<file path="config.mk">
export PLATFORM = ihp-sg13g2
export DESIGN_NAME = fft_digit_reverse_buf_flat
export DESIGN_NICKNAME = d
export VERILOG_FILES = /design/src/rtl/fft_digit_reverse_buf_if.sv /design/src/rtl/fft_digit_reverse_buf.sv /design/src/flat_wrapper.sv
export SDC_FILE = /design/constraint.sdc
export NUM_CORES = 2
export LEC_CHECK = 0
export BUFFER_PORTS_ARGS = -buffer_cell sg13g2_buf_2
export CORE_MARGIN = 20
export CORE_UTILIZATION = 55
export CTS_CLUSTER_SIZE = 6
export DETAILED_ROUTE_END_ITERATION = 16
export MAX_ROUTING_LAYER = Metal4
export PLACE_DENSITY = 0.77
export SYNTH_ARGS = -nofsm -noshare
export SYNTH_HDL_FRONTEND = slang
export SYNTH_SLANG_ARGS = --single-unit
</file>
<file path="constraint.sdc">
create_clock -name clk -period 1.37 [get_ports clk]
set_input_delay 0.0685 -clock clk [delete_from_list [all_inputs] [get_ports clk]]
set_output_delay 0.0685 -clock clk [all_outputs]
set_load 0.05 [all_outputs]
</file>
<file path="src/rtl/fft_digit_reverse_buf_if.sv">
// Sample stream bundle between the last radix-4 butterfly stage, the
// digit-reverse buffer and its natural-order consumer.
interface fft_digit_reverse_buf_if #(
  parameter int WORDLENGTH_IO = 16,
  parameter int LOG4N         = 3
);
  logic                       enable;
  logic                       in_sop;
  logic [2*WORDLENGTH_IO-1:0] data_in;
  logic [2*WORDLENGTH_IO-1:0] data_out;
  logic                       out_valid;
  logic                       out_sop;
  logic [2*LOG4N-1:0]         out_index;

  modport master (
    output enable, in_sop, data_in,
    input  data_out, out_valid, out_sop, out_index
  );

  modport slave (
    input  enable, in_sop, data_in,
    output data_out, out_valid, out_sop, out_index
  );
endinterface

</file>
<file path="src/rtl/fft_digit_reverse_buf.sv">
// Ping-pong reorder buffer: writes base-4 digit-reversed frames at rev(k) and
// streams them back in natural bin order, one frame of latency.
module fft_digit_reverse_buf #(
  parameter int WORDLENGTH_IO = 16,
  parameter int LOG4N         = 3
) (
  input  logic                     clk,
  input  logic                     rst,
  fft_digit_reverse_buf_if.slave   bus
);
  localparam int AW = 2*LOG4N;
  localparam int SW = 2*WORDLENGTH_IO;
  localparam logic [AW-1:0] LAST = '1;

  typedef enum logic {S_IDLE, S_FILL} state_t;

  function automatic logic [AW-1:0] f_rev(input logic [AW-1:0] k);
    f_rev = '0;
    for (int i = 0; i < LOG4N; i++)
      f_rev[2*i +: 2] = k[2*(LOG4N-1-i) +: 2];
  endfunction

  state_t          r_state, w_state_nxt;
  logic [AW-1:0]   r_wr_cnt, w_wr_cnt_nxt, w_wr_pos;
  logic            w_wr_en, w_frame_done;
  logic            r_wr_bank, r_rd_bank, r_rd_active;
  logic [1:0]      r_ready, w_ready_nxt;
  logic [AW-1:0]   r_rd_cnt;
  logic            w_rd_issue, w_rd_last;
  logic [SW-1:0]   w_rd_data;
  logic [SW-1:0]   r_data_out;
  logic            r_out_valid, r_out_sop;
  logic [AW-1:0]   r_out_index;
  logic [SW-1:0]   r_mem [0:2*(1<<AW)-1];

  always_ff @(posedge clk or negedge rst) begin
    if (!rst) r_state <= S_IDLE;
    else      r_state <= w_state_nxt;
  end

  // Write side: an in_sop outside position 0 restarts the frame in place.
  always_comb begin
    w_state_nxt  = r_state;
    w_wr_cnt_nxt = r_wr_cnt;
    w_wr_pos     = r_wr_cnt;
    w_wr_en      = 1'b0;
    w_frame_done = 1'b0;
    if (bus.enable) begin
      if (r_state == S_IDLE) begin
        if (bus.in_sop) begin
          w_wr_en      = 1'b1;
          w_wr_pos     = '0;
          w_wr_cnt_nxt = AW'(1);
          w_state_nxt  = S_FILL;
        end
      end else begin
        w_wr_en = 1'b1;
        if (bus.in_sop && (r_wr_cnt != '0)) begin
          w_wr_pos     = '0;
          w_wr_cnt_nxt = AW'(1);
        end else begin
          w_wr_cnt_nxt = r_wr_cnt + AW'(1);
          w_frame_done = (r_wr_cnt == LAST);
        end
      end
    end
  end

  assign w_rd_issue = bus.enable && (r_rd_active || r_ready[r_rd_bank]);
  assign w_rd_last  = (r_rd_cnt == LAST);
  assign w_rd_data  = r_mem[{r_rd_bank, r_rd_cnt}];

  // Set is applied after clear so a forced collision on one bank keeps it ready.
  always_comb begin
    w_ready_nxt = r_ready;
    if (w_rd_issue && w_rd_last) w_ready_nxt[r_rd_bank] = 1'b0;
    if (w_frame_done)            w_ready_nxt[r_wr_bank] = 1'b1;
  end

  always_ff @(posedge clk) begin
    if (w_wr_en) r_mem[{r_wr_bank, f_rev(w_wr_pos)}] <= bus.data_in;
  end

  always_ff @(posedge clk or negedge rst) begin
    if (!rst) begin
      r_wr_cnt    <= '0;
      r_wr_bank   <= 1'b0;
      r_ready     <= 2'b00;
      r_rd_bank   <= 1'b0;
      r_rd_cnt    <= '0;
      r_rd_active <= 1'b0;
      r_data_out  <= '0;
      r_out_valid <= 1'b0;
      r_out_sop   <= 1'b0;
      r_out_index <= '0;
    end else begin
      r_wr_cnt <= w_wr_cnt_nxt;
      r_ready  <= w_ready_nxt;
      if (w_frame_done) r_wr_bank <= ~r_wr_bank;
      if (w_rd_issue) begin
        r_data_out  <= w_rd_data;
        r_out_valid <= 1'b1;
        r_out_sop   <= (r_rd_cnt == '0);
        r_out_index <= r_rd_cnt;
        r_rd_cnt    <= r_rd_cnt + AW'(1);
        if (w_rd_last) begin
          r_rd_bank   <= ~r_rd_bank;
          r_rd_active <= r_ready[~r_rd_bank];
        end else begin
          r_rd_active <= 1'b1;
        end
      end else begin
        r_out_valid <= 1'b0;
        r_out_sop   <= 1'b0;
      end
    end
  end

  assign bus.data_out  = r_data_out;
  assign bus.out_valid = r_out_valid;
  assign bus.out_sop   = r_out_sop;
  assign bus.out_index = r_out_index;
endmodule
</file>
<file path="src/flat_wrapper.sv">
// flat-port wrapper written by rule: the top's interface ports become plain ports
module fft_digit_reverse_buf_flat 
#(
  parameter int WORDLENGTH_IO = 16,
  parameter int LOG4N         = 3
)
  (clk, rst, bus_enable, bus_in_sop, bus_data_in, bus_data_out, bus_out_valid, bus_out_sop, bus_out_index);
  fft_digit_reverse_buf_if #(.WORDLENGTH_IO(WORDLENGTH_IO), .LOG4N(LOG4N)) bus_i ();
  input  logic clk;
  input  logic rst;
  input wire logic [$bits(bus_i.enable)-1:0] bus_enable;
  input wire logic [$bits(bus_i.in_sop)-1:0] bus_in_sop;
  input wire logic [$bits(bus_i.data_in)-1:0] bus_data_in;
  output wire logic [$bits(bus_i.data_out)-1:0] bus_data_out;
  output wire logic [$bits(bus_i.out_valid)-1:0] bus_out_valid;
  output wire logic [$bits(bus_i.out_sop)-1:0] bus_out_sop;
  output wire logic [$bits(bus_i.out_index)-1:0] bus_out_index;
  assign bus_i.enable = bus_enable;
  assign bus_i.in_sop = bus_in_sop;
  assign bus_i.data_in = bus_data_in;
  assign bus_data_out = bus_i.data_out;
  assign bus_out_valid = bus_i.out_valid;
  assign bus_out_sop = bus_i.out_sop;
  assign bus_out_index = bus_i.out_index;
  fft_digit_reverse_buf #(.WORDLENGTH_IO(WORDLENGTH_IO), .LOG4N(LOG4N)) u_core (.clk(clk), .rst(rst), .bus(bus_i));
endmodule
</file>
==> results.md <==
- The fraction of power consumed by sequential logic is 52.4%.
- The global-route wire length before repair is 1210000 um.
- For this run, design rule violations remaining after detail routing come to 0.
- STA puts the critical path data required time at 1.80 ns.
- The post-route antenna net violation count is 0.
- The achievable frequency is 437 MHz.
- At the end of routability-driven placement, the weighted congestion stood at 0.639.
- The wire length after detailed routing is 872000 um.
- The run finished, with violations left.
- The max-fanout violation count came to 5.
- The number of filler cells placed in the layout is 23249.
- In the post-route analysis, the smallest setup slack over all paths is -0.920 ns.
- Ranked by total cell area, the synthesized netlist is headed by dfrbpq_1 57%, mux2_1 23%, mux4_1 9.4%.
- The total number of nets in the final design is 20042.
- Setup repair after global routing could not meet its margin everywhere.
- The share of the synthesized area in the top cell type is 56.5%.
- Counting instances, the worst hold path has a depth of 4.
- For this configuration, the core starts out at a cell density of 55.3%.
- The final critical-path share of the clock period is 167%.
- For this design the static power due to leakage is 16200 nW.
- The average via count per standard cell is 6.46.
- The most frequent standard cell in the layout excluding fill and tap cells is mux2_1.
- The placed instances occupy a cell area of 415000 um^2.
- The number of I/O port buffers is 75.
- TritonCTS created 890 clock buffers.
- The type of destination of the critical path is a register.
- For this block, the initial DRC count from the detailed router was 9085.
- The number of failing hold endpoints at the final stage is 0.
- The finished cells cover 469000 um^2.
- The number of levels in the clock H-tree is 7.
- The height of the chip is 849 um.
- The internal portion of the total power is 280 mW.
- The worst-skew pair later-pin latency is 0.58 ns.
- The final max-slew violation count is 0.
- Net switching is 15.9% of the power.
- The post-route Metal2 wirelength is 436000 um.
- TritonCTS built the clock tree.
- Global routing finished with a remaining overflow of 0.
- The minimum setup slack after placement is -1.25 ns.
- Once layout is complete, the cells apart from fillers number 20066.
- The largest area contributor in the netlist is dfrbpq_1.
- The worst-case IR drop observed on VDD is 28.9 mV.
- On the final layout, the worst clock skew is 0.0195 ns.
- The number of global-route vias before repair is 133402.
- Averaged over all synthesized cells, the footprint is 28.1 um^2.
- The number of clock sinks is 4154.
- No sink is reached through more buffers than the 5 on the longest clock path.
- The via count of the routed design is 129604.
- In this run, synthesis produced a sequential element count of 4154.
- Dividing the detail-routed wire length by the instance count gives 43.4 um.
- The top cell types in the final layout, fill and taps aside, are 4457 x mux2_1, 4142 x dfrbpq_1, 4096 x tiehi.
- Counting tap cells, the placed design contains a total of 18847 instances.
- In this run the tightest slew margin relative to its limit is 71.0%.
- The boundary pin count is 76.
- The synthesized netlist cell count is 12834.
- In this run the worst path has a maximum fanout of 7.
- The fraction of the yosys area taken by sequential cells is 56.5%.
- For the pin with the worst max-slew slack, the measured transition is 0.727 ns.
- In this run the power density over the cells is 710 nW/um^2.
- After clock tree synthesis, the clock-pin slew on the worst setup and hold paths is 0.02 ns.
- The total setup violations reported at the end of the flow is 4136.
- The final reports fail on fanout limit, setup timing.
- The logic gate share of total power is 4.5%.
- The post-route netlist has 17.4% of its cells at a drive strength greater than 1.
- The count of different cell masters after synthesis is 40.
- The clock root buffer is buf_16.
- The reported net switching power is 52.9 mW.
- The cell area that synthesis handed to floorplanning was 360000 um^2.
- Total power for the finished layout comes to 333 mW.
- The global-route total usage across every layer is 20.5%.
- The path class of the lowest-slack min-delay path is primary input to register.
- The setup TNS after final layout is -863.54 ns.
- The shortest period the worst path allows is 2.29 ns.
- The worst setup path is of the register to register kind.
- The area of the die is 721000 um^2.
- The number of optimization iterations in the first detailed-route pass is 5.
- The initial antenna violation count is 25.
- The area of the core is 651000 um^2.
- The standard-cell row count is 213.
- The wire length on Metal4 is 52200 um.
- Counting cells, the worst reg-to-reg path comes to 9.
- Hold is met by 0.213 ns.
- From left edge to right edge, the die measures 849 um.
- STA classifies the critical path startpoint as a register.
- The number of well taps is 0.
- Entering global routing, the biggest net connects 17 pins.
- The total of max-cap violations is 0.
- The clock network burns 43.1% of the power.
- In the detailed route, the total length drawn on Metal3 is 384000 um.
- Cells fill 72.0% of the core in the end.
- The half-perimeter wire length after placement is 637000 um.
- For this run, the number of Yosys warnings is 1.
- The area added between synthesis and finish is 30.2%.
- At the worst endpoint, the arrival time is 2.72 ns.
power by group through the flow:
stage	sequential (mW)	combinational (mW)	clock (mW)
after floorplan	175	9.55	0
after global placement	175	13.6	0
after detailed placement	175	13.9	0
after CTS	174	14.4	142
after global routing	175	16.1	147
final	174	15.1	143
layout make-up:
| type | count | area [um^2] | area share, % |
|---|---|---|---|
| antenna | 8 | 43.5 | 0.00929 |
| clock buffer | 943 | 42800 | 9.12 |
| clock inverter | 1 | 10.9 | 0.00232 |
| inverter | 43 | 250 | 0.0534 |
| multi-input combinational | 7136 | 133000 | 28.3 |
| sequential | 4154 | 204000 | 43.4 |
| tie | 4096 | 29700 | 6.34 |
| timing repair buffer | 3685 | 60000 | 12.8 |
registers in the layout (all words and copies together) (netlist names), 2 cells and up:
name	count
u_core.r_rd_cnt	6
u_core.r_mem	4096
u_core.bus.out_index	6
u_core.bus.data_out	32
u_core.r_wr_cnt	6
u_core.r_ready	2
Yosys cell counts (all sizes together):
cell type / count
mux4: 887
nand2b: 200
mux2: 4475
nor3: 50
nand4: 16
inv: 43
a22oi: 50
nor2b: 34
or4: 8
buf: 1500
a21o: 9
and3: 3
or2: 28
a21oi: 74
xor2: 4
nor2: 340
tiehi: 1
nand3b: 4
xnor2: 8
a221oi: 137
or3: 20
dfrbpq: 4154
nand3: 58
and2: 19
o21ai: 372
nand2: 266
nor4: 34
and4: 40
kinds of logic after synthesis:
group,synth area share [%]
muxes,31.9
DFF,56.5
buffers and inverters,6.89
and+or+nand+nor,2.75
AOI/OAI and AO/OA,1.86
xor gates and xnor gates,0.0484
other,0.00202
worst paths after layout:
| check | from | end | slack [ns] |
|---|---|---|---|
| worst max-delay path | u_core.r_rd_cnt[2]$_DFFE_PN0P_ | u_core.bus.data_out[10]$_DFFE_PN0P_ | -0.92 |
| worst min-delay path | bus_data_in[15] | u_core.r_mem[111][15]$_DFFE_PP_ | 0.21 |
| worst max register to register | u_core.r_rd_cnt[2]$_DFFE_PN0P_ | u_core.bus.data_out[10]$_DFFE_PN0P_ | -0.92 |
| worst min register to register | u_core.bus.out_index[3]$_DFFE_PN0P_ | u_core.bus.out_index[3]$_DFFE_PN0P_ | 0.29 |
| max in group asynchronous | rst | u_core.r_wr_cnt[5]$_DFFE_PN0P_ | 0.69 |
| min in group asynchronous | rst | u_core.bus.out_index[1]$_DFFE_PN0P_ | 0.35 |
routing by layer:
metal / vias up / share of wire (%) / global-route usage (%)
Metal1: 61635 / - / -
Metal5: - / 0 / -
Metal2: 63185 / 50 / 35.5
Metal3: 4784 / 44 / 24.2
Metal4: 0 / 6.0 / 0.944
worst max-delay path, stage by stage, from the launching register on:
cell	delay (ns)
dfrbpq_2	0.24
buf_8	0.11
buf_1	0.12
buf_8	0.12
mux4_1	0.22
nand2_1	0.05
nand3_1	0.38
a221oi_1	0.62
buf_4	0.24
a221oi_1	0.04
timing repair:
item	4_1_cts	5_1_grt
pin swaps	132	150
setup endpoints to repair	4024	4136
endpoints found under the hold margin	1968	0
hold buffers	43	0
setup buffers	157	131
resized for setup	618	336
Power figures use the tool's default switching activity.
